Note: the PDK is modified. The flow below ran on ASAP7 with modified .lib files, in which the cells' delays, pin capacitances and power were randomly rescaled. The results are therefore not those of the original ASAP7. The other PDK files (.lef, .gds, wire RC) are unchanged.

`src/rtl/mem_pkg.sv`:
```
// Shared encodings for the MEM-stage data access path.
// Op codes, access-engine states, alignment exception codes and op-class helpers.
// Used by mem_access_unit and mem_lane_fmt (and the IF-side fetch unit).
package mem_pkg;

  typedef enum logic [2:0] {
    OP_LB  = 3'd0,
    OP_LBU = 3'd1,
    OP_LH  = 3'd2,
    OP_LHU = 3'd3,
    OP_LW  = 3'd4,
    OP_SB  = 3'd5,
    OP_SH  = 3'd6,
    OP_SW  = 3'd7
  } mem_op_e;

  typedef enum logic [1:0] {
    ST_IDLE = 2'd0,
    ST_REQ  = 2'd1,
    ST_WAIT = 2'd2,
    ST_DONE = 2'd3
  } mem_state_e;

  localparam logic [4:0] EXC_ADEL = 5'd4;
  localparam logic [4:0] EXC_ADES = 5'd5;

  function automatic logic op_is_load(input logic [2:0] op);
    return (op <= 3'd4);
  endfunction

  function automatic logic op_is_store(input logic [2:0] op);
    return (op >= 3'd5);
  endfunction

endpackage

```
`src/rtl/mem_lane_fmt.sv`:
```
// Byte-lane formatter: load extract/extend, store byte-enables/replication, alignment check.
// Latency: purely combinational. Backpressure: none (no state).
// Ports: op_i/addr_lo_i select the access; raw_i is the bus read word, wdata_i the store
// source; load_o, wdata_o, be_o, misaligned_o are the formatted results.
module mem_lane_fmt
  import mem_pkg::*;
(
  input  logic [2:0]  op_i,
  input  logic [1:0]  addr_lo_i,
  input  logic [31:0] raw_i,
  input  logic [31:0] wdata_i,
  output logic [31:0] load_o,
  output logic [31:0] wdata_o,
  output logic [3:0]  be_o,
  output logic        misaligned_o
);

  logic [7:0]  byte_sel;
  logic [15:0] half_sel;

  always_comb begin
    byte_sel     = raw_i[{addr_lo_i, 3'b000} +: 8];
    half_sel     = addr_lo_i[1] ? raw_i[31:16] : raw_i[15:0];
    load_o       = raw_i;
    wdata_o      = wdata_i;
    be_o         = 4'b0000;
    misaligned_o = 1'b0;
    case (op_i)
      OP_LB:  load_o = {{24{byte_sel[7]}}, byte_sel};
      OP_LBU: load_o = {24'h000000, byte_sel};
      OP_LH: begin
        load_o       = {{16{half_sel[15]}}, half_sel};
        misaligned_o = addr_lo_i[0];
      end
      OP_LHU: begin
        load_o       = {16'h0000, half_sel};
        misaligned_o = addr_lo_i[0];
      end
      OP_LW:  misaligned_o = |addr_lo_i;
      OP_SB: begin
        be_o    = 4'b0001 << addr_lo_i;
        wdata_o = {4{wdata_i[7:0]}};
      end
      OP_SH: begin
        be_o         = addr_lo_i[1] ? 4'b1100 : 4'b0011;
        wdata_o      = {2{wdata_i[15:0]}};
        misaligned_o = addr_lo_i[0];
      end
      OP_SW: begin
        be_o         = 4'b1111;
        misaligned_o = |addr_lo_i;
      end
      default: load_o = raw_i;
    endcase
  end

endmodule

```
`src/rtl/mem_access_unit.sv`:
```
// MEM-stage data access engine: issues the EX/MEM load/store on a valid/ready bus, waits for the response.
// Latency: 3 cycles minimum (IDLE->REQ->WAIT->DONE); stall requested from issue until DONE.
// Backpressure: request fields held stable while req_ready_i is low; DONE holds while pipe_stall_i.
// Ports: pipeline side (op_valid_i/op_i/addr_i/wdata_i/except_pending_i/pipe_stall_i/pipe_flush_i in;
// mem_stall_o/mem_is_*_o/rdata_o/adel_o/ades_o/badvaddr_o/bus_err_o out); bus side req_* / rsp_*.
module mem_access_unit
  import mem_pkg::*;
#(
  parameter int unsigned TIMEOUT_CYCLES = 255
) (
  input  logic        clk,
  input  logic        reset,
  input  logic        op_valid_i,
  input  logic [2:0]  op_i,
  input  logic [31:0] addr_i,
  input  logic [31:0] wdata_i,
  input  logic        except_pending_i,
  input  logic        pipe_stall_i,
  input  logic        pipe_flush_i,
  output logic        mem_stall_o,
  output logic        mem_is_load_o,
  output logic        mem_is_store_o,
  output logic [31:0] rdata_o,
  output logic        adel_o,
  output logic        ades_o,
  output logic [31:0] badvaddr_o,
  output logic        bus_err_o,
  output logic        req_o,
  output logic        req_we_o,
  output logic [31:0] req_addr_o,
  output logic [31:0] req_wdata_o,
  output logic [3:0]  req_be_o,
  input  logic        req_ready_i,
  input  logic        rsp_valid_i,
  input  logic [31:0] rsp_rdata_i
);

  // Expiry is detected on the last WAIT cycle, so the counter would read TIMEOUT_CYCLES
  // on the same edge that enters DONE with the error pulse.
  localparam logic [15:0] TO_LAST = 16'(TIMEOUT_CYCLES - 1);
  localparam bit          TO_EN   = (TIMEOUT_CYCLES != 0);

  mem_state_e  state_q, state_d;
  logic [2:0]  op_q, op_d;
  logic [1:0]  lane_q, lane_d;
  logic        req_we_q, req_we_d;
  logic [31:0] req_addr_q, req_addr_d;
  logic [31:0] req_wdata_q, req_wdata_d;
  logic [3:0]  req_be_q, req_be_d;
  logic [15:0] cnt_q, cnt_d;
  logic [31:0] rdata_q, rdata_d;
  logic        bus_err_q, bus_err_d;

  logic        in_idle, go;
  logic [2:0]  fmt_op;
  logic [1:0]  fmt_lane;
  logic [31:0] fmt_load, fmt_wdata;
  logic [3:0]  fmt_be;
  logic        fmt_misaligned;

  // One formatter serves both phases: in IDLE it looks at the incoming op (store lanes,
  // alignment); afterwards it looks at the captured op to shape the returning load word.
  assign in_idle  = (state_q == ST_IDLE);
  assign fmt_op   = in_idle ? op_i : op_q;
  assign fmt_lane = in_idle ? addr_i[1:0] : lane_q;

  mem_lane_fmt u_fmt (
    .op_i         (fmt_op),
    .addr_lo_i    (fmt_lane),
    .raw_i        (rsp_rdata_i),
    .wdata_i      (wdata_i),
    .load_o       (fmt_load),
    .wdata_o      (fmt_wdata),
    .be_o         (fmt_be),
    .misaligned_o (fmt_misaligned)
  );

  assign go = op_valid_i & ~except_pending_i & ~fmt_misaligned & ~pipe_flush_i;

  assign mem_is_load_o  = op_valid_i & op_is_load(op_i);
  assign mem_is_store_o = op_valid_i & op_is_store(op_i);
  assign adel_o = in_idle & op_valid_i & ~except_pending_i & fmt_misaligned & op_is_load(op_i);
  assign ades_o = in_idle & op_valid_i & ~except_pending_i & fmt_misaligned & op_is_store(op_i);
  assign badvaddr_o = (adel_o | ades_o) ? addr_i : 32'h0;

  assign req_o       = (state_q == ST_REQ);
  assign req_we_o    = req_we_q;
  assign req_addr_o  = req_addr_q;
  assign req_wdata_o = req_wdata_q;
  assign req_be_o    = req_be_q;
  assign rdata_o     = rdata_q;
  assign bus_err_o   = bus_err_q;

  always_comb begin
    state_d     = state_q;
    op_d        = op_q;
    lane_d      = lane_q;
    req_we_d    = req_we_q;
    req_addr_d  = req_addr_q;
    req_wdata_d = req_wdata_q;
    req_be_d    = req_be_q;
    cnt_d       = cnt_q;
    rdata_d     = rdata_q;
    bus_err_d   = 1'b0;
    mem_stall_o = 1'b0;
    case (state_q)
      ST_IDLE: begin
        if (go) begin
          mem_stall_o = 1'b1;
          state_d     = ST_REQ;
          op_d        = op_i;
          lane_d      = addr_i[1:0];
          req_we_d    = op_is_store(op_i);
          req_addr_d  = {addr_i[31:2], 2'b00};
          req_wdata_d = fmt_wdata;
          req_be_d    = fmt_be;
        end
      end
      ST_REQ: begin
        mem_stall_o = 1'b1;
        if (req_ready_i) begin
          state_d = ST_WAIT;
          cnt_d   = 16'h0000;
        end
      end
      ST_WAIT: begin
        mem_stall_o = 1'b1;
        cnt_d       = cnt_q + 16'h0001;
        // A response on the expiry cycle still wins over the watchdog.
        if (rsp_valid_i) begin
          rdata_d = fmt_load;
          state_d = ST_DONE;
        end else if (TO_EN && (cnt_q == TO_LAST)) begin
          bus_err_d = 1'b1;
          rdata_d   = 32'h0;
          state_d   = ST_DONE;
        end
      end
      ST_DONE: begin
        if (~pipe_stall_i | pipe_flush_i) state_d = ST_IDLE;
      end
      default: state_d = ST_IDLE;
    endcase
  end

  always_ff @(posedge clk or posedge reset) begin
    if (reset) begin
      state_q     <= ST_IDLE;
      op_q        <= 3'd0;
      lane_q      <= 2'd0;
      req_we_q    <= 1'b0;
      req_addr_q  <= 32'h0;
      req_wdata_q <= 32'h0;
      req_be_q    <= 4'h0;
      cnt_q       <= 16'h0;
      rdata_q     <= 32'h0;
      bus_err_q   <= 1'b0;
    end else begin
      state_q     <= state_d;
      op_q        <= op_d;
      lane_q      <= lane_d;
      req_we_q    <= req_we_d;
      req_addr_q  <= req_addr_d;
      req_wdata_q <= req_wdata_d;
      req_be_q    <= req_be_d;
      cnt_q       <= cnt_d;
      rdata_q     <= rdata_d;
      bus_err_q   <= bus_err_d;
    end
  end

endmodule

```
`config.mk`:
```
export PLATFORM = asap7
export DESIGN_NAME = mem_access_unit
export DESIGN_NICKNAME = d
export VERILOG_FILES = /design/src/rtl/mem_pkg.sv /design/src/rtl/mem_lane_fmt.sv /design/src/rtl/mem_access_unit.sv
export SDC_FILE = /design/constraint.sdc
export NUM_CORES = 1
export LEC_CHECK = 0
export ABC_AREA = 1
export BUFFER_PORTS_ARGS = -buffer_cell BUFx4_ASAP7_75t_R
export CORE_UTILIZATION = 35
export CORNER = TC
export CTS_CLUSTER_SIZE = 40
export DETAILED_ROUTE_END_ITERATION = 8
export PLACE_DENSITY = 0.68
export SLEW_MARGIN = 30
export SYNTH_ARGS = -nofsm -noshare
export SYNTH_HDL_FRONTEND = slang
export SYNTH_SLANG_ARGS = --single-unit
export TC_NLDM_LIB_FILES = /design/modified/asap7sc7p5t_AO_RVT_TT_nldm_211120.lib /design/modified/asap7sc7p5t_INVBUF_RVT_TT_nldm_220122.lib /design/modified/asap7sc7p5t_OA_RVT_TT_nldm_211120.lib /design/modified/asap7sc7p5t_SIMPLE_RVT_TT_nldm_211120.lib /design/modified/asap7sc7p5t_SEQ_RVT_TT_nldm_220123.lib
```
`constraint.sdc`:
```
# times in ps, capacitances in fF
create_clock -name clk -period 300 [get_ports clk]
set_input_delay 30 -clock clk [delete_from_list [all_inputs] [get_ports clk]]
set_output_delay 30 -clock clk [all_outputs]
set_load 3 [all_outputs]
```
`asap7_excerpts/config.mk`:
```
# From asap7/config.mk (excerpt)
# The design's config.mk overrides what is set with ?=.
export DONT_USE_CELLS          = *x1p*_ASAP7* *xp*_ASAP7*
export DONT_USE_CELLS          += SDF* ICG*
export IO_PLACER_H             ?= M4
export IO_PLACER_V             ?= M5
export MIN_ROUTING_LAYER       ?= M2
export MIN_CLK_ROUTING_LAYER   ?= M4
export MAX_ROUTING_LAYER       ?= M7
```
`asap7_excerpts/tech.lef`:
```
# From asap7/lef/asap7_tech_1x_201209.lef (excerpt)
LAYER M1
  TYPE ROUTING ;
  DIRECTION VERTICAL ;
  PITCH 0.036 ;
  WIDTH 0.018 ;
END M1
LAYER M2
  TYPE ROUTING ;
  DIRECTION HORIZONTAL ;
  WIDTH 0.018 ;
  PITCH 0.045 0.036 ;
END M2
LAYER M3
  TYPE ROUTING ;
  DIRECTION VERTICAL ;
  PITCH 0.036 ;
  WIDTH 0.018 ;
END M3
LAYER M4
  TYPE ROUTING ;
  DIRECTION HORIZONTAL ;
  PITCH 0.048 ;
  WIDTH 0.024 ;
END M4
LAYER M5
  TYPE ROUTING ;
  DIRECTION VERTICAL ;
  PITCH 0.048 ;
  WIDTH 0.024 ;
END M5
LAYER M6
  TYPE ROUTING ;
  DIRECTION HORIZONTAL ;
  PITCH 0.064 ;
  WIDTH 0.032 ;
END M6
LAYER M7
  TYPE ROUTING ;
  DIRECTION VERTICAL ;
  PITCH 0.064 ;
  WIDTH 0.032 ;
  TYPE ROUTING ;
  DIRECTION VERTICAL ;
END M7
# From asap7/lef/asap7sc7p5t_28_R_1x_220121a.lef (excerpt)
SITE asap7sc7p5t
  CLASS CORE ;
  SIZE 0.054 BY 0.270 ;
END asap7sc7p5t
```
`asap7_excerpts/setRC.tcl`:
```
# From asap7/setRC.tcl (excerpt)
# kohm/um and fF/um, for estimates until the routed wires are extracted.
set_layer_rc -layer M2 -resistance 4.62311E-02 -capacitance 1.84542E-01
set_layer_rc -layer M3 -resistance 3.63251E-02 -capacitance 1.53955E-01
set_layer_rc -layer M4 -resistance 2.03083E-02 -capacitance 1.89434E-01
set_layer_rc -layer M5 -resistance 1.93005E-02 -capacitance 1.71593E-01
set_layer_rc -layer M6 -resistance 1.18619E-02 -capacitance 1.76146E-01
set_layer_rc -layer M7 -resistance 1.25311E-02 -capacitance 1.47030E-01
set_wire_rc -signal -resistance 3.23151E-02 -capacitance 1.73323E-01
set_wire_rc -clock -resistance 5.13971E-02 -capacitance 1.44549E-01
```
`asap7_excerpts/modified/cells.lib`:
```
/* Modified .lib (not the original ASAP7 values) */
/* An excerpt, not the whole library; the values are the modified ones that the flow read. Cells:
   for some kinds of gate, the type with the most total area after synthesis of run 1. Some cells of
   the worst setup path after synthesis of run 1 are included. Delay tables are given for some arcs
   of that path, cut to the rows and columns near its slews and loads. Further tables are examples,
   with their first few index points only. Units and nominal conditions, the same in each file, are
   given once. Other cells, attributes and tables are omitted. */
/* /design/modified/asap7sc7p5t_AO_RVT_TT_nldm_211120.lib (modified) */
library (asap7sc7p5t_AO_RVT_TT_nldm_211120) {
  delay_model : table_lookup;
  capacitive_load_unit (1,ff);
  leakage_power_unit : "1pW";
  time_unit : "1ps";
  voltage_unit : "1V";
  nom_voltage : 0.7;
  lu_table_template (delay_template_7x7_x1) {
    variable_1 : input_net_transition;
    variable_2 : total_output_net_capacitance;
  }
  cell (AO21x1_ASAP7_75t_R) {
    area : 0.08748;
    leakage_power () {
      value : 67.9465;
    }
    pin (Y) {
      direction : output;
      function : "(A1 * A2) + (B)";
    }
    pin (A1) {
      direction : input;
      capacitance : 0.550465;
      rise_capacitance : 0.550465;
      fall_capacitance : 0.542004;
    }
    pin (A2) {
      direction : input;
      capacitance : 0.56432;
      rise_capacitance : 0.56432;
      fall_capacitance : 0.563914;
    }
    pin (B) {
      direction : input;
      capacitance : 0.56503;
      rise_capacitance : 0.558865;
      fall_capacitance : 0.56503;
    }
  }
  cell (AOI21x1_ASAP7_75t_R) {
    area : 0.11664;
    pin (Y) {
      direction : output;
      function : "(!A1 * !B) + (!A2 * !B)";
      timing () {
        related_pin : "A2";
        timing_sense : negative_unate;
        timing_type : combinational;
        cell_fall (delay_template_7x7_x1) {
          index_1 ("5, 10, 20, 40");
          index_2 ("0.36, 0.72");
          values ( \
            "5.59149, 6.48313", \
            "6.56222, 7.49038", \
            "8.03721, 9.10087", \
            "10.1769, 11.5211" \
          );
        }
      }
    }
    pin (A1) {
      direction : input;
      capacitance : 1.10139;
      rise_capacitance : 1.08784;
      fall_capacitance : 1.10139;
    }
    pin (A2) {
      direction : input;
      capacitance : 0.953656;
      rise_capacitance : 0.953656;
      fall_capacitance : 0.95284;
    }
    pin (B) {
      direction : input;
      capacitance : 1.12303;
      rise_capacitance : 1.12303;
      fall_capacitance : 1.12108;
    }
  }
}
/* /design/modified/asap7sc7p5t_INVBUF_RVT_TT_nldm_220122.lib (modified) */
library (asap7sc7p5t_INVBUF_RVT_TT_nldm_211120) {
  lu_table_template (delay_template_7x7_x1) {
    variable_1 : input_net_transition;
    variable_2 : total_output_net_capacitance;
  }
  power_lut_template (power_template_7x7_x1) {
    variable_1 : input_transition_time;
    variable_2 : total_output_net_capacitance;
  }
  cell (BUFx12f_ASAP7_75t_R) {
    area : 0.26244;
    leakage_power () {
      value : 548.425;
    }
    pin (Y) {
      direction : output;
      function : "A";
    }
    pin (A) {
      direction : input;
      capacitance : 2.06173;
      rise_capacitance : 2.06173;
      fall_capacitance : 2.06044;
    }
  }
  cell (BUFx3_ASAP7_75t_R) {
    area : 0.08748;
    pin (Y) {
      direction : output;
      function : "A";
      timing () {
        related_pin : "A";
        timing_sense : positive_unate;
        timing_type : combinational;
        cell_fall (delay_template_7x7_x1) {
          index_1 ("5, 10");
          index_2 ("2.88, 5.76, 11.52");
          values ( \
            "16.414, 19.6841, 25.4696", \
            "17.8928, 21.1615, 26.9667" \
          );
        }
      }
    }
    pin (A) {
      direction : input;
      capacitance : 0.554039;
      rise_capacitance : 0.554039;
      fall_capacitance : 0.554018;
    }
  }
  cell (BUFx4f_ASAP7_75t_R) {
    area : 0.11664;
    pin (Y) {
      direction : output;
      function : "A";
      timing () {
        related_pin : "A";
        timing_sense : positive_unate;
        timing_type : combinational;
        cell_fall (delay_template_7x7_x1) {
          index_1 ("5, 10, 20, 40");
          index_2 ("2.88, 5.76, 11.52");
          values ( \
            "15.2757, 17.9111, 22.4338", \
            "16.8503, 19.4002, 23.9421", \
            "19.9587, 22.5685, 27.0992", \
            "25.3589, 28.0864, 32.7028" \
          );
        }
      }
    }
    pin (A) {
      direction : input;
      capacitance : 0.883687;
      rise_capacitance : 0.883687;
      fall_capacitance : 0.8833;
    }
  }
  cell (INVx1_ASAP7_75t_R) {
    area : 0.04374;
    leakage_power () {
      value : 30.6953;
    }
    pin (Y) {
      direction : output;
      function : "!A";
      internal_power () {
        related_pin : "A";
        rise_power (power_template_7x7_x1) {
          index_1 ("5, 10");
          index_2 ("0.72, 1.44, 2.88");
          values ( \
            "0.0887505, 0.0910726, 0.0926414", \
            "0.084853, 0.0870437, 0.0877146" \
          );
        }
      }
    }
    pin (A) {
      direction : input;
      capacitance : 0.539337;
      rise_capacitance : 0.539337;
      fall_capacitance : 0.539093;
    }
  }
  cell (INVx3_ASAP7_75t_R) {
    area : 0.0729;
    pin (Y) {
      direction : output;
      function : "!A";
      timing () {
        related_pin : "A";
        timing_sense : negative_unate;
        timing_type : combinational;
        cell_fall (delay_template_7x7_x1) {
          index_1 ("10, 20");
          index_2 ("2.88, 5.76, 11.52, 23.04");
          values ( \
            "6.09231, 8.38303, 12.9804, 22.1098", \
            "8.02109, 10.9283, 15.6518, 24.6673" \
          );
        }
      }
    }
    pin (A) {
      direction : input;
      capacitance : 1.53717;
      rise_capacitance : 1.53619;
      fall_capacitance : 1.53717;
    }
  }
}
/* /design/modified/asap7sc7p5t_OA_RVT_TT_nldm_211120.lib (modified) */
library (asap7sc7p5t_OA_RVT_TT_nldm_211120) {
  lu_table_template (delay_template_7x7_x1) {
    variable_1 : input_net_transition;
    variable_2 : total_output_net_capacitance;
  }
  cell (OAI21x1_ASAP7_75t_R) {
    area : 0.11664;
    leakage_power () {
      value : 106.465;
    }
    pin (Y) {
      direction : output;
      function : "(!A1 * !A2) + (!B)";
      timing () {
        related_pin : "A1";
        timing_sense : negative_unate;
        timing_type : combinational;
        cell_rise (delay_template_7x7_x1) {
          index_1 ("5, 10");
          index_2 ("0.72, 1.44, 2.88");
          values ( \
            "7.43875, 9.49061, 13.5628", \
            "8.53099, 10.6034, 14.7013" \
          );
        }
      }
    }
    pin (A1) {
      direction : input;
      capacitance : 1.16802;
      rise_capacitance : 1.16802;
      fall_capacitance : 1.1519;
    }
    pin (A2) {
      direction : input;
      capacitance : 1.00012;
      rise_capacitance : 1.00012;
      fall_capacitance : 1.00004;
    }
    pin (B) {
      direction : input;
      capacitance : 1.31322;
      rise_capacitance : 1.31098;
      fall_capacitance : 1.31322;
    }
  }
}
/* /design/modified/asap7sc7p5t_SIMPLE_RVT_TT_nldm_211120.lib (modified) */
library (asap7sc7p5t_SIMPLE_RVT_TT_nldm_211120) {
  lu_table_template (delay_template_7x7_x1) {
    variable_1 : input_net_transition;
    variable_2 : total_output_net_capacitance;
  }
  power_lut_template (power_template_7x7_x1) {
    variable_1 : input_transition_time;
    variable_2 : total_output_net_capacitance;
  }
  cell (AND2x2_ASAP7_75t_R) {
    area : 0.08748;
    leakage_power () {
      value : 110.842;
    }
    pin (Y) {
      direction : output;
      function : "(A * B)";
      timing () {
        related_pin : "A";
        timing_sense : positive_unate;
        timing_type : combinational;
        cell_rise (delay_template_7x7_x1) {
          index_1 ("5, 10");
          index_2 ("1.44, 2.88, 5.76");
          values ( \
            "20.9951, 24.8666, 31.5929", \
            "22.3038, 26.1636, 32.9159" \
          );
        }
      }
    }
    pin (A) {
      direction : input;
      capacitance : 0.594491;
      rise_capacitance : 0.594491;
      fall_capacitance : 0.578227;
    }
    pin (B) {
      direction : input;
      capacitance : 0.647376;
      rise_capacitance : 0.647011;
      fall_capacitance : 0.647376;
    }
  }
  cell (NAND2x2_ASAP7_75t_R) {
    area : 0.1458;
    pin (Y) {
      direction : output;
      function : "(!A) + (!B)";
      timing () {
        related_pin : "B";
        timing_sense : negative_unate;
        timing_type : combinational;
        cell_fall (delay_template_7x7_x1) {
          index_1 ("20, 40, 80");
          index_2 ("1.44, 2.88, 5.76");
          values ( \
            "6.11635, 7.83201, 10.5499", \
            "7.69466, 10.0691, 13.7694", \
            "9.55063, 12.7223, 17.7772" \
          );
        }
      }
    }
    pin (A) {
      direction : input;
      capacitance : 2.13348;
      rise_capacitance : 2.13348;
      fall_capacitance : 2.05077;
    }
    pin (B) {
      direction : input;
      capacitance : 2.26387;
      rise_capacitance : 2.26234;
      fall_capacitance : 2.26387;
    }
  }
  cell (NAND3x1_ASAP7_75t_R) {
    area : 0.16038;
    leakage_power () {
      value : 66.682;
    }
    pin (Y) {
      direction : output;
      function : "(!A) + (!B) + (!C)";
      internal_power () {
        related_pin : "C";
        rise_power (power_template_7x7_x1) {
          index_1 ("5, 10");
          index_2 ("0.72, 1.44");
          values ( \
            "0.696555, 0.696486", \
            "0.683379, 0.686665" \
          );
        }
      }
    }
    pin (A) {
      direction : input;
      capacitance : 1.43587;
      rise_capacitance : 1.43466;
      fall_capacitance : 1.43587;
    }
    pin (B) {
      direction : input;
      capacitance : 1.39897;
      rise_capacitance : 1.39897;
      fall_capacitance : 1.33996;
    }
    pin (C) {
      direction : input;
      capacitance : 1.34088;
      rise_capacitance : 1.34088;
      fall_capacitance : 1.2763;
    }
  }
  cell (NOR2x1_ASAP7_75t_R) {
    area : 0.08748;
    leakage_power () {
      value : 70.574;
    }
    pin (Y) {
      direction : output;
      function : "(!A * !B)";
      timing () {
        related_pin : "A";
        timing_sense : negative_unate;
        timing_type : combinational;
        cell_rise (delay_template_7x7_x1) {
          index_1 ("5, 10, 20");
          index_2 ("0.72, 1.44");
          values ( \
            "6.83716, 8.90402", \
            "7.94484, 10.028", \
            "9.70351, 12.0216" \
          );
        }
      }
    }
    pin (A) {
      direction : input;
      capacitance : 1.14155;
      rise_capacitance : 1.09867;
      fall_capacitance : 1.14155;
    }
    pin (B) {
      direction : input;
      capacitance : 1.15959;
      rise_capacitance : 1.15959;
      fall_capacitance : 1.15677;
    }
  }
  cell (OR3x1_ASAP7_75t_R) {
    area : 0.08748;
    leakage_power () {
      value : 82.9807;
    }
    pin (Y) {
      direction : output;
      function : "(A) + (B) + (C)";
      timing () {
        related_pin : "A";
        timing_sense : positive_unate;
        timing_type : combinational;
        cell_rise (delay_template_7x7_x1) {
          index_1 ("5, 10");
          index_2 ("0.72, 1.44");
          values ( \
            "9.84548, 12.1101", \
            "11.0855, 13.3458" \
          );
        }
      }
    }
    pin (A) {
      direction : input;
      capacitance : 0.532358;
      rise_capacitance : 0.532358;
      fall_capacitance : 0.530471;
    }
    pin (B) {
      direction : input;
      capacitance : 0.497756;
      rise_capacitance : 0.487569;
      fall_capacitance : 0.497756;
    }
    pin (C) {
      direction : input;
      capacitance : 0.498013;
      rise_capacitance : 0.486876;
      fall_capacitance : 0.498013;
    }
  }
  cell (TIEHIx1_ASAP7_75t_R) {
    area : 0.04374;
    leakage_power () {
      value : 0.57871;
    }
    pin (H) {
      direction : output;
      function : "1";
    }
  }
}
/* /design/modified/asap7sc7p5t_SEQ_RVT_TT_nldm_220123.lib (modified) */
library (asap7sc7p5t_SEQ_RVT_TT_nldm_220123) {
  lu_table_template (delay_template_7x7) {
    variable_1 : input_net_transition;
    variable_2 : total_output_net_capacitance;
  }
  power_lut_template (passive_power_template_7x1) {
    variable_1 : input_transition_time;
  }
  cell (DFFASRHQNx1_ASAP7_75t_R) {
    area : 0.37908;
    leakage_power () {
      value : 155.82;
    }
    pin (QN) {
      direction : output;
      function : "IQN";
      timing () {
        related_pin : "CLK";
        timing_sense : non_unate;
        timing_type : rising_edge;
        cell_fall (delay_template_7x7) {
          index_1 ("5, 10");
          index_2 ("0.72, 1.44");
          values ( \
            "58.0711, 64.5276", \
            "59.9709, 66.4423" \
          );
        }
      }
    }
    pin (CLK) {
      direction : input;
      capacitance : 0.421238;
      rise_capacitance : 0.421238;
      fall_capacitance : 0.419597;
      internal_power () {
        when : "(!D * !RESETN * !SETN * !QN)";
        rise_power (passive_power_template_7x1) {
          index_1 ("5, 10, 20");
          values ( \
            "0.218951, 0.216569, 0.212567" \
          );
        }
      }
    }
    pin (D) {
      direction : input;
      capacitance : 0.511128;
      rise_capacitance : 0.511128;
      fall_capacitance : 0.508467;
    }
    pin (RESETN) {
      direction : input;
      capacitance : 0.673209;
      rise_capacitance : 0.673209;
      fall_capacitance : 0.670965;
    }
    pin (SETN) {
      direction : input;
      capacitance : 0.9823;
      rise_capacitance : 0.980288;
      fall_capacitance : 0.9823;
    }
    ff (IQN,IQNN) {
      clear : "!SETN";
      clocked_on : "CLK";
      next_state : "!D";
      preset : "!RESETN";
    }
  }
}
```
# results with the modified .lib
Word level (Yosys, flattened, before mapping)
Index checks and enable logic that the tools add are counted.
W data, S select, Z words.
{"block": "totals", "regBits": 123, "mem_bits_rw": 0, "memories": 0, "rom_bits": 0, "latchBits": 0, "inputBits": 107}
{"block": "classes", "mux": 24, "magnitude_cmp": 2, "shifts": 2, "div_mod_pow": 0, "n_eq_ne": 15, "multipliers": 0, "bitwise": 16, "add_sub_neg": 1, "n_reduce_logical": 12}
{"cell": "$pmux W32 S4", "count": 1}
{"cell": "$mux W32", "count": 3}
{"cell": "$pmux W32 S2", "count": 1}
{"cell": "$mux W16", "count": 2}
{"cell": "$pmux W16 S2", "count": 1}
{"cell": "$shiftx A32 B6 Y8", "count": 1}
{"cell": "$add A16 B1 Y16 const B", "count": 1}
{"cell": "$eq A16 B8 Y1 const B", "count": 1}
{"cell": "$eq A3 B3 Y1 const B", "count": 4}
{"cell": "$mux W2", "count": 6}
{"cell": "$pmux W4 S3", "count": 1}
{"cell": "$and A1 B1 Y1", "count": 10}
{"cell": "$pmux W2 S4", "count": 1}
{"cell": "$eq A3 B2 Y1 const B", "count": 2}
{"cell": "$reduce_and A2 Y1", "count": 3}
{"cell": "$reduce_or A2 Y1", "count": 3}
{"cell": "$eq A2 B2 Y1 const B", "count": 2}
{"cell": "$mux W1", "count": 4}
{"cell": "$mux W4", "count": 1}
{"cell": "$ne A2 B1 Y1 const B", "count": 2}
{"cell": "$not A1 Y1", "count": 4}
{"cell": "$pmux W1 S2", "count": 2}
{"cell": "$reduce_and A4 Y1", "count": 1}
{"cell": "$reduce_bool A2 Y1", "count": 2}
{"cell": "12 further kinds", "count": 13}

Logic depth before layout (Yosys ltp)
Gate-level depths: netlist of run 1.
{"block": "depth", "word_depth": 10, "ltp_mapped": 14, "depth_no_buf": 11}

Hierarchy
A second synthesis of run 1 with hierarchy kept.
{"block": "unflattened", "cells_unflattened": 1044, "hier_area_um2": 123.493}
{"mod": "mem_access_unit", "cells_each": 764, "instances": 1, "area_per_inst_um2": 96.680}
{"mod": "mem_lane_fmt", "cells_each": 280, "instances": 1, "area_per_inst_um2": 26.813}

Least setup slack after synthesis of run 1
Ideal clock, no wire load.
{"block": "synth_path", "path_type": "register to output", "startpoint": "reg state_q[0]", "endpoint": "out badvaddr_o[10]", "required_time_ps": 270.0, "slack_ps": 24.9, "path_stages_with_launch": 15, "arrival_ps": 245.1, "cell_sequence": "DFFASRHQNx1 > BUFx6f > NAND2x2 > BUFx12f > NAND2x1 > NAND2x2 > NAND2x2 > NAND2x2 > INVx3 > NAND2x1 > AOI21x1 > BUFx3 > BUFx4f > NAND2x1 > INVx1"}
{"block": "synth_between", "elab_chain_cells": 9}
{"item": "from (decl)", "line_no": "mem_access_unit.sv:43", "source": "mem_state_e state_q, state_d;"}
{"item": "from (signal assigned)", "line_no": "mem_access_unit.sv:159", "source": "state_q <= state_d;"}
{"item": "$logic_not A2 Y1 *", "line_no": "mem_access_unit.sv:63", "source": "assign in_idle = (state_q == ST_IDLE);"}
{"item": "$mux W3", "line_no": "mem_access_unit.sv:64", "source": "assign fmt_op = in_idle ? op_i : op_q;"}
{"item": "$eq A3 B2 Y1 or $eq A3 B3 Y1 (tied branches)", "line_no": "mem_lane_fmt.sv:28", "source": "case (op_i)"}
{"item": "$reduce_or A3 Y1 (no source line) or $reduce_or A2 Y1 (tied branches)"}
{"item": "$pmux W1 S2", "line_no": "mem_lane_fmt.sv:28"}
{"item": "$and A1 B1 Y1 *", "line_no": "mem_access_unit.sv:82, mem_access_unit.sv:83"}
{"item": "$and A1 B1 Y1 (on tied branches)", "line_no": "mem_access_unit.sv:82, mem_access_unit.sv:83"}
{"item": "$or A1 B1 Y1 *", "line_no": "mem_access_unit.sv:84", "source": "assign badvaddr_o = (adel_o | ades_o) ? addr_i : 32'h0;"}
{"item": "$mux W32 *", "line_no": "mem_access_unit.sv:84"}
{"item": "to (decl)", "line_no": "mem_access_unit.sv:26", "source": "output logic [31:0] badvaddr_o,"}
Mark *: on every way between the ends. The rest lies on a longest branch, timed or not.

Worst setup path after layout of run 1
{"block": "layout_path", "startpoint": "reg state_q[1]", "endpoint": "out badvaddr_o[21]"}
The elaborated chain is that of the path after synthesis.

Cells and area after synthesis of run 1, for the excerpt's cell types
{"lib_cell": "DFFASRHQNx1", "count": 123, "area_um2": 46.627}
{"lib_cell": "NAND3x1", "count": 176, "area_um2": 28.227}
{"lib_cell": "INVx1", "count": 198, "area_um2": 8.661}
{"lib_cell": "NAND2x2", "count": 53, "area_um2": 7.727}
{"lib_cell": "OAI21x1", "count": 51, "area_um2": 5.949}
{"lib_cell": "BUFx12f", "count": 13, "area_um2": 3.412}
{"lib_cell": "AO21x1", "count": 22, "area_um2": 1.925}
{"lib_cell": "NOR2x1", "count": 18, "area_um2": 1.575}
{"lib_cell": "OR3x1", "count": 9, "area_um2": 0.787}
{"lib_cell": "BUFx4f", "count": 6, "area_um2": 0.700}
{"lib_cell": "AOI21x1", "count": 5, "area_um2": 0.583}
{"lib_cell": "AND2x2", "count": 5, "area_um2": 0.437}
{"lib_cell": "BUFx3", "count": 5, "area_um2": 0.437}
{"lib_cell": "INVx3", "count": 2, "area_um2": 0.146}
{"lib_cell": "TIEHIx1", "count": 1, "area_um2": 0.044}
{"lib_cell": "other types (14)", "count": 377, "area_um2": 34.817}
{"lib_cell": "total", "count": 1064, "area_um2": 142.053}

Worst setup path after synthesis of run 1, arc by arc
Ideal clock, no wire load.
{"block": "synth_launch", "path_type": "register to output", "launch_clk_at_ps": 0.0}
{"lib_cell": "DFFASRHQNx1", "pins": "CLK->QN", "edge_in_out": "rise->fall", "input_slew_ps": 0.0, "output_load_fF": 1.06, "arc_delay_ps": 59.2, "t_out_ps": 59.2}
{"lib_cell": "BUFx6f", "pins": "A->Y", "edge_in_out": "fall->fall", "input_slew_ps": 27.0, "output_load_fF": 7.13, "arc_delay_ps": 23.1, "t_out_ps": 82.3}
{"lib_cell": "NAND2x2", "pins": "A->Y", "edge_in_out": "fall->rise", "input_slew_ps": 11.5, "output_load_fF": 2.60, "arc_delay_ps": 8.8, "t_out_ps": 91.1}
{"lib_cell": "BUFx12f", "pins": "A->Y", "edge_in_out": "rise->rise", "input_slew_ps": 11.0, "output_load_fF": 12.10, "arc_delay_ps": 17.5, "t_out_ps": 108.6}
{"lib_cell": "NAND2x1", "pins": "B->Y", "edge_in_out": "rise->fall", "input_slew_ps": 12.6, "output_load_fF": 2.05, "arc_delay_ps": 7.6, "t_out_ps": 116.1}
{"lib_cell": "NAND2x2", "pins": "A->Y", "edge_in_out": "fall->rise", "input_slew_ps": 11.0, "output_load_fF": 8.78, "arc_delay_ps": 16.1, "t_out_ps": 132.2}
{"lib_cell": "NAND2x2", "pins": "B->Y", "edge_in_out": "rise->fall", "input_slew_ps": 26.8, "output_load_fF": 2.80, "arc_delay_ps": 8.5, "t_out_ps": 140.7}
{"lib_cell": "NAND2x2", "pins": "B->Y", "edge_in_out": "fall->rise", "input_slew_ps": 9.8, "output_load_fF": 2.70, "arc_delay_ps": 7.6, "t_out_ps": 148.3}
{"lib_cell": "INVx3", "pins": "A->Y", "edge_in_out": "rise->fall", "input_slew_ps": 11.2, "output_load_fF": 9.10, "arc_delay_ps": 11.4, "t_out_ps": 159.7}
{"lib_cell": "NAND2x1", "pins": "B->Y", "edge_in_out": "fall->rise", "input_slew_ps": 16.4, "output_load_fF": 2.39, "arc_delay_ps": 11.4, "t_out_ps": 171.1}
{"lib_cell": "AOI21x1", "pins": "A2->Y", "edge_in_out": "rise->fall", "input_slew_ps": 16.5, "output_load_fF": 0.55, "arc_delay_ps": 8.1, "t_out_ps": 179.2}
{"lib_cell": "BUFx3", "pins": "A->Y", "edge_in_out": "fall->fall", "input_slew_ps": 9.1, "output_load_fF": 7.05, "arc_delay_ps": 22.2, "t_out_ps": 201.4}
{"lib_cell": "BUFx4f", "pins": "A->Y", "edge_in_out": "fall->fall", "input_slew_ps": 17.6, "output_load_fF": 10.99, "arc_delay_ps": 25.9, "t_out_ps": 227.3}
{"lib_cell": "NAND2x1", "pins": "B->Y", "edge_in_out": "fall->rise", "input_slew_ps": 20.0, "output_load_fF": 0.54, "arc_delay_ps": 7.3, "t_out_ps": 234.7}
{"lib_cell": "INVx1", "pins": "A->Y", "edge_in_out": "rise->fall", "input_slew_ps": 7.2, "output_load_fF": 3.00, "arc_delay_ps": 10.4, "t_out_ps": 245.1}
{"block": "synth_capture", "arrival_ps": 245.1, "required_time_ps": 270.0, "slack_ps": 24.9}

# results with the modified .lib
==> results of run 1 <==
-- cells in the final DEF, fill, tap and decap left out, types with 5 or more instances in the layout --
cell         instances
NAND2x1            267
BUFx4              210
NAND3x1            176
BUFx2              172
INVx1              169
DFFASRHQNx1        123
TIEHIx1            123
NAND2x2             84
BUFx6f              58
OAI21x1             51
BUFx3               36
INVx2               30
AO21x1              22
BUFx10              22
NOR2x1              16
OAI22x1             16
OR3x1                9
OA21x2               8
BUFx12f              7
INVx3                6
NOR3x1               5
AOI21x1              5
AND2x2               5
-- kinds of logic (layout without fill, tap and decap cells) --
kind of cell	after synthesis	count (layout)	synth area share [%]
flops	123	123	32.8
compound gates	105	105	8.42
other cells	2	125	0.0616
simple gates	574	574	47.1
buf+inv	260	717	11.6
-- final timing paths --
| kind | from | endpoint | slack (ps) | cells past startpoint |
|---|---|---|---|---|
| max | state_q[1] | badvaddr_o[21] | -50 | 15 |
| min | req_ready_i | cnt_q[15] | 5 | 4 |
| max reg2reg | state_q[1] | req_addr_o[23] | 6 | 14 |
| min reg2reg | cnt_q[7] | cnt_q[7] | 57 | 1 |
| max in group asynchronous | reset | req_addr_o[10] | 193 | 5 |
| min in group asynchronous | reset | req_addr_o[25] | 11 | 4 |
-- per-stage QoR --
step                      hold slack [ps]  total power [mW]
final                                4.68              3.95
after detailed placement             53.0              3.32
after global placement               53.0              3.31
after floorplan                      29.9              2.82
after CTS                          0.0244              3.93
after global routing                0.194              4.10
-- layout make-up --
cell class	instances	area (sq um)
tie	125	5.47
tap	148	4.32
clock buffer	28	5.15
clock inverter	3	0.219
timing repair buffer	484	48.2
inverter	202	9.36
multi-input combinational	679	80.7
fill	1854	201
sequential	123	46.6
-- cells in the mapped netlist, types with 5 or more instances --
master,number,area (sq um)
BUFx3,5,0.437
AND2x2,5,0.437
BUFx6f,8,1.17
INVx1,198,8.66
OAI21x1,51,5.95
NAND2x2,53,7.73
OA21x2,8,0.816
OR3x1,9,0.787
AO21x1,22,1.92
NAND2x1,298,26.1
OAI22x1,16,2.33
AOI21x1,5,0.583
NOR2x1,18,1.57
BUFx4f,6,0.700
BUFx2,26,1.90
BUFx12f,13,3.41
DFFASRHQNx1,123,46.6
NOR3x1,5,0.802
NAND3x1,176,28.2
-- worst max-delay path: cells and delay by family (launching register included) --
family	cells	cell delay [ps]
simple gates	7	57
buf+inv	7	108
flops	1	64
compound gates	1	8
-- what timing repair did --
| item | 4_1_cts | 5_1_grt |
|---|---|---|
| setup buffers | 16 | 6 |
| gates resized for setup | 114 | 44 |
| hold buffers | 161 | 7 |
| cloned | 2 | 2 |
| endpoints found under the setup margin | 35 | 110 |
| hold endpoints to repair | 134 | 7 |
| pin swaps | 21 | 18 |
-- sequential cells by signal (all words and copies together), names as in the netlist --
register and count:
bus_err_o 1, cnt_q 16, lane_q 2, op_q 3, rdata_o 32, req_addr_o 30
req_be_o 4, req_wdata_o 32, req_we_o 1, state_q 2
-- power breakdown --
| group | internal [mW] | leakage (nW) | switching (mW) |
|---|---|---|---|
| logic | 1.10 | 87.7 | 1.70 |
| clock network | 0.282 | 5.18 | 0.189 |
| registers | 0.597 | 10.7 | 0.0767 |
| total | 1.98 | 104 | 1.96 |
-- routing by layer --
layer | vias to the layer above | track usage (%)
M7 | - | 0
M5 | 0 | 2.89
M4 | 174 | 2.53
M6 | 0 | 0
M3 | 636 | 18.4
M2 | 6152 | 20.6
M1 | 4273 | -
==> out/summary.txt, run 1 <==
setup TNS: -1579 ps
design area: 200 sq um
Die W: 22.1 um
status: complete, but fails checks
Critical-path top delay cell: DFFASRHQNx1
Core Area: 401 sq um
Cell Pwr Density: 19700 nW/um^2
Mapped Cells: 1064
CTS Buffer Depth: 2
vias per cell: 6.27
DR iter-0 viols: 178
Syn Area/Cell: 0.134 sq um
Synth Warn #: 1
data arrival time of the worst path: 320 ps
failing checks: setup timing
Fmax achieved: 2.86 GHz
Post-synth ARST share: 100%
synthesized area: 142 sq um
first-pass GRT wire length: 5630 um
peak per-stage delay on the critical path: 64 ps
post-route minimum period: 350 ps
dpl cell area: 175 sq um
CP required: 270 ps
DR top layer: M5
register clock-pin slew on the reported worst setup and hold paths: 11 ps
Worst Tran Pin Value: 142 ps
routed wire length: 3720 um
total CTS buffers: 17
Max rail drop VDD: 6570 uV
DIE HEIGHT: 22.1 um
fin. max-slew vios: 0
startpoint types: register
share of layout cells above drive strength 1: 39.8%
share of the yosys chip area belonging to registers: 32.8%
Synth Register Bits: 123
PortBufs: 244
Num Clock Sinks: 123
Most used DFF post-synth: DFFASRHQNx1
Final HPWL DP: 2690 um
DRC: 0
DRT antenna net count: 0
DR vias: 11200
M4 WL: 361 um
Worst Setup Slack post-DPL: 8.81 ps
Global Route Usage Sum: 9.09%
vias in the first global route: 10600
Final Net Count: 1739
global route overflow: 0
Hold/Removal Path Class: in2reg
period utilisation layout: 117%
routed length on M3: 1810 um
htree depth: 4
ANT cells: 0
clock root buffer master: BUFx4
Starting Density: 35.4%
Crit path top cell by count: NAND2x2
Max-slew headroom: 55.6%
WS Path Type: reg2out
Pre-Repair DR Iteration Count: 4
GPL Wtd Cong: 0.549
Max Cap Viol: 0
Synth cell types: 29
CTS tree: built
Lkg Pwr: 104 nW
dpl cells: 1569
clock skew: 4.66 ps
crit path cell chain: BUFx3 > NAND2x2 > BUFx6f > NAND2x2 > NAND2x2 > NAND2x2 > NAND2x2 > INVx3 > NAND2x2 > AOI21x1 > BUFx6f > BUFx12f > NAND2x1 > INVx2 > BUFx6f
largest net degree at the start of global routing: 58
row count: 74
die footprint: 490 sq um
Post-Layout Cell Count: 1792
insertion delay to the later sink of the worst-skew pair: 70 ps
Hold Vio Cnt, Final: 0
M2 wire length: 1370 um
drt wl/cell: 2.07 um
# setup viols final: 35
CP endpoint kind: output port
end-of-flow core utilization: 49.8%
RSZ-0062 raised after global routing: yes
final setup margin: -49.5 ps
area added between synthesis and finish: 40.8%
top-level port count: 247
critical path fanouts, max: 8
(Power assumes the default switching activity.)
==> inputs of run 2 (changes only) <==
Settings changed: REMOVE_ABC_BUFFERS from default to 1.
# results with the modified .lib
==> run 2 against run 1 <==
  * The run still ends with setup timing unresolved
  * Non-clock buffer count increased by 50
  * Power up 3.7%
  * Utilization increased by 1.4 points
  * Worst setup slack better by 1.9 ps
  * Combinational power up 5%
  * Critical path depth stayed put
  * Wire length increased by 0.24%
  * Die area did not move
  * Clock skew down 0.35 ps
  * Largest power group unchanged
  * Highest routed layer unchanged
==> out/summary.txt, run 2 (synthesized netlist as in run 1, its figures left out) <==
status: complete, but fails checks
failing checks: setup timing
insertion delay to the later sink of the worst-skew pair: 71 ps
share of layout cells above drive strength 1: 41.5%
min-delay src: rsp_rdata_i[16]
vias in the first global route: 10700
post-route minimum period: 348 ps
Starting Density: 35.4%
CP required: 270 ps
PortBufs: 244
Critical Path Start: state_q[0]
drt wl/cell: 2.02 um
register clock-pin slew on the reported worst setup and hold paths: 12 ps
startpoint types: register
CP endpoint kind: output port
# setup viols final: 35
Max Cap Viol: 0
Fmax achieved: 2.88 GHz
Core Area: 401 sq um
Lkg Pwr: 109 nW
end-of-flow core utilization: 51.2%
ANT cells: 0
worst hold stages: 6
htree depth: 4
top-level port count: 247
WS Path Type: reg2out
commonest non-fill, non-tap cell in the layout: NAND2x1
data arrival time of the worst path: 318 ps
routed wire length: 3730 um
DRT antenna net count: 0
final setup margin: -47.6 ps
CTS tree: built
clock root buffer master: BUFx4
Max rail drop VDD: 7820 uV
Cell Pwr Density: 19900 nW/um^2
Reg area: 46.6 sq um
clock skew: 4.31 ps
global route overflow: 0
commonest non-fill, non-tap cells in the layout: NAND2x1, BUFx4, BUFx2, NAND3x1, INVx1
CTS Buffer Depth: 2
Die W: 22.1 um
vias per cell: 6.17
Pre-Repair DR Iteration Count: 4
Max-slew headroom: 55.0%
DIE HEIGHT: 22.1 um
Filler cells: 1869
DR iter-0 viols: 147
Worst Tran Pin Value: 144 ps
Final HPWL DP: 2670 um
Final Net Count: 1791
DRC: 0
period utilisation layout: 116%
fin. max-slew vios: 0
Register-to-Register Path Depth: 16
Hold Vio Cnt, Final: 0
Reg-to-Reg Start: state_q[0]
Multi-input gate area: 81.1 sq um
row count: 74
largest net degree at the start of global routing: 41
dpl cell area: 176 sq um
total CTS buffers: 17
critical path fanouts, max: 8
DR vias: 11400
first-pass GRT wire length: 5550 um
die footprint: 490 sq um
area added between synthesis and finish: 44.8%
Global Route Usage Sum: 8.99%
design area: 206 sq um
RSZ-0062 raised after global routing: yes
Hold/Removal Path Class: in2reg
Num Clock Sinks: 123
GPL Wtd Cong: 0.612
run 2: changes by cell type in the layout (fill, tap and decap cells not counted), sizes merged:
| cell | delta |
|---|---|
| BUF | +48 |
| NAND2 | +2 |
| INV | +3 |
run 2: through the flow:
stage | power [mW] | setup TNS [ps] | std cells | setup slack (ps) | hold WS, ps
6_report | 4.09 | -1515 | 1845 | -47.6 | 4.32
5_1_grt | 4.24 | -2254 | 1845 | -66.0 | -0.603
4_1_cts | 3.96 | -1627 | 1809 | -49.5 | 0.0583
3_5_place_dp | 3.33 | 0 | 1578 | 9.94 | 53.2
3_3_place_gp | 3.32 | 0 | 1578 | 13.6 | 52.8
2_1_floorplan | 2.68 | -72878 | 1129 | -635 | 30.2
run 2: metal layers:
metal / global-route usage (%) / wire [um]
M6: 0 / 0
M3: 18.7 / 1900
M5: 3.10 / 169
M4: 2.51 / 358
M2: 19.5 / 1300
M7: 0 / 0
run 2: timing repair:
action                                  4_1_cts  5_1_grt
endpoints found under the setup margin       35       76
pin swaps                                     7       24
endpoints found under the hold margin       137        4
setup buffers                                14       25
cloned                                        3        8
gates resized for setup                      22      156
hold buffers                                183        4
run 2: cell type report:
type	instances	share of cell area (%)
timing repair buffer	534	25.9
multi-input combinational	681	39.4
tap	148	2.10
sequential	123	22.7
tie	125	2.66
clock inverter	6	0.248
inverter	202	4.53
clock buffer	26	2.50
run 2: worst max-delay path, cell delays in order, from the launching register on:
cell         delay, ps
DFFASRHQNx1         64
BUFx3               24
BUFx6f              15
NAND2x2             13
NAND2x2              7
NAND2x2              9
NAND2x2              6
NAND2x2              7
INVx3                6
NAND2x2              7
AOI21x1             11
BUFx6f              20
BUFx12f             20
NAND2x1              8
INVx1                7
BUFx6f              15
run 2: final timing paths:
check	endpoint	slack (ps)
setup / recovery	badvaddr_o[25]	-48
hold / removal	rdata_o[16]	4
setup reg to reg	req_addr_o[26]	5
hold reg to reg	cnt_q[7]	59
max in group asynchronous	req_wdata_o[31]	188
min in group asynchronous	req_addr_o[29]	13
run 2: where the power goes:
group	internal, mW	switching [mW]
combinational	1.19	1.74
sequential	0.597	0.0762
clock	0.291	0.197
==> inputs of run 3 (changes only) <==
Clock period 300 ps to 345 ps, I/O delays scaled along.
# results with the modified .lib
==> run 3 against run 2 <==
  * The flow still finishes with violations (setup timing)
  * First-iteration DRC count increased by 51%
  * Sequential power decreased by 13%
  * Wire length decreased by 5.4%
  * Utilization decreased by 1.8 points
  * Sequential cell count unchanged
  * Worst hold slack improved by 2.0 ps
  * Worst setup slack improved by 29 ps
  * Sequential share of layout area increased by 0.82 points
  * Clock skew decreased by 0.057 ps
  * Power decreased by 15%
  * Critical endpoint is now badvaddr_o[24]
  * Highest routed layer unchanged
==> out/summary.txt, run 3 (synthesized netlist as in run 1, its figures left out) <==
status: complete, but fails checks
failing checks: setup timing
Final HPWL DP: 2560 um
Register-to-Register Path Depth: 15
top-level port count: 247
Filler cells: 1865
GPL Wtd Cong: 0.559
Cell Pwr Density: 17600 nW/um^2
Pwr Total: 3.50 mW
first-pass GRT wire length: 5380 um
Global Route Usage Sum: 8.66%
Core Area: 401 sq um
clock root buffer master: BUFx4
M2 wire length: 1260 um
Fmax achieved: 2.75 GHz
critical path fanouts, max: 8
Hold Vio Cnt, Final: 0
startpoint types: register
CTS Buffer Depth: 2
Critical-path top delay cell: DFFASRHQNx1
global route overflow: 0
Worst Setup Slack post-DPL: 25.1 ps
period utilisation layout: 105%
Hold/Removal Path Class: in2reg
ANT cells: 0
peak per-stage delay on the critical path: 68 ps
worst hold stages: 6
Max rail drop VDD: 8030 uV
Worst Tran Pin Value: 192 ps
total CTS buffers: 17
commonest non-fill, non-tap cells in the layout: NAND2x1, BUFx4, NAND3x1, INVx1, BUFx2
delay-heaviest family, CP: buffers and inverters
share of layout cells above drive strength 1: 38.3%
Crit path top cell by count: NAND2x2
insertion delay to the later sink of the worst-skew pair: 70 ps
Die W: 22.1 um
PortBufs: 244
register clock-pin slew on the reported worst setup and hold paths: 12 ps
DIE HEIGHT: 22.1 um
design area: 198 sq um
vias in the first global route: 10400
routed wire length: 3530 um
worst hold slack: 6.36 ps
htree depth: 4
DR iter-0 viols: 222
CP Buf/Inv Count: 7
Final Net Count: 1714
dpl cell area: 173 sq um
Post-Layout Cell Count: 1768
M4 WL: 335 um
dpl cells: 1556
Lkg Pwr: 102 nW
routed length on M3: 1760 um
Num Clock Sinks: 123
CTS tree: built
post-route minimum period: 363 ps
drt wl/cell: 1.99 um
data arrival time of the worst path: 329 ps
Max-slew headroom: 39.9%
WS Path Type: reg2out
Starting Density: 35.4%
# setup viols final: 35
crit path cell chain: BUFx3 > NAND2x2 > BUFx6f > INVx4 > NAND2x2 > NAND2x2 > AOI21x1 > NAND2x2 > AOI21x1 > BUFx6f > BUFx12f > NAND2x1 > INVx1 > BUFx6f
clock skew: 4.25 ps
end-of-flow core utilization: 49.4%
die footprint: 490 sq um
critical path depth in cells: 14
vias per cell: 6.24
Reg2Reg Setup Slack: 12 ps
Max Cap Viol: 0
CP endpoint kind: output port
Pre-Repair DR Iteration Count: 4
largest net degree at the start of global routing: 64
final setup margin: -18.5 ps
commonest non-fill, non-tap cell in the layout: NAND2x1
DRT antenna net count: 0
DR vias: 11000
RSZ-0062 raised after global routing: yes
DRC: 0
setup TNS: -482 ps
fin. max-slew vios: 0
area added between synthesis and finish: 39.7%
CP required: 311 ps
row count: 74
-- run 3: final cells by class --
class	count	area, sq um	share of cell area (%)
inverter	202	9.37	4.72
sequential	123	46.6	23.5
tap	148	4.32	2.18
multi-input combinational	679	80.4	40.5
timing repair buffer	459	45.2	22.8
tie	125	5.47	2.76
clock buffer	30	6.94	3.50
clock inverter	2	0.146	0.0735
-- run 3: what timing repair did --
action,4_1_cts,5_1_grt
gates cloned,2,0
pin swaps,6,24
gates resized for setup,25,124
endpoints found under the hold margin,122,0
setup buffers,11,10
endpoints found under the setup margin,35,82
hold buffers,157,0
-- run 3: metal layers --
metal / share of wire, % / GRT usage (%)
M5: 4.8 / 3.05
M6: 0 / 0
M2: 36 / 19.1
M3: 50 / 17.6
M7: 0 / 0
M4: 9.5 / 2.57
-- run 3: tightest hold or removal path: stages --
cell and delay (ps):
BUFx2 13, BUFx4 21, OAI21x1 5, NAND2x1 5
NAND3x1 8, NAND2x1 5
-- run 3: power by group --
group	total [mW]	switching, mW	internal (mW)
clock network	0.514	0.170	0.344
registers	0.585	0.0653	0.519
logic	2.40	1.46	0.938
total	3.50	1.70	1.80
-- run 3: final timing paths --
kind | from | to
worst max-delay path | state_q[1] | badvaddr_o[24]
worst min-delay path | wdata_i[23] | req_wdata_o[23]
worst max register to register | state_q[1] | req_addr_o[27]
worst min register to register | cnt_q[7] | cnt_q[7]
max in group asynchronous | reset | req_wdata_o[13]
min in group asynchronous | reset | req_addr_o[29]
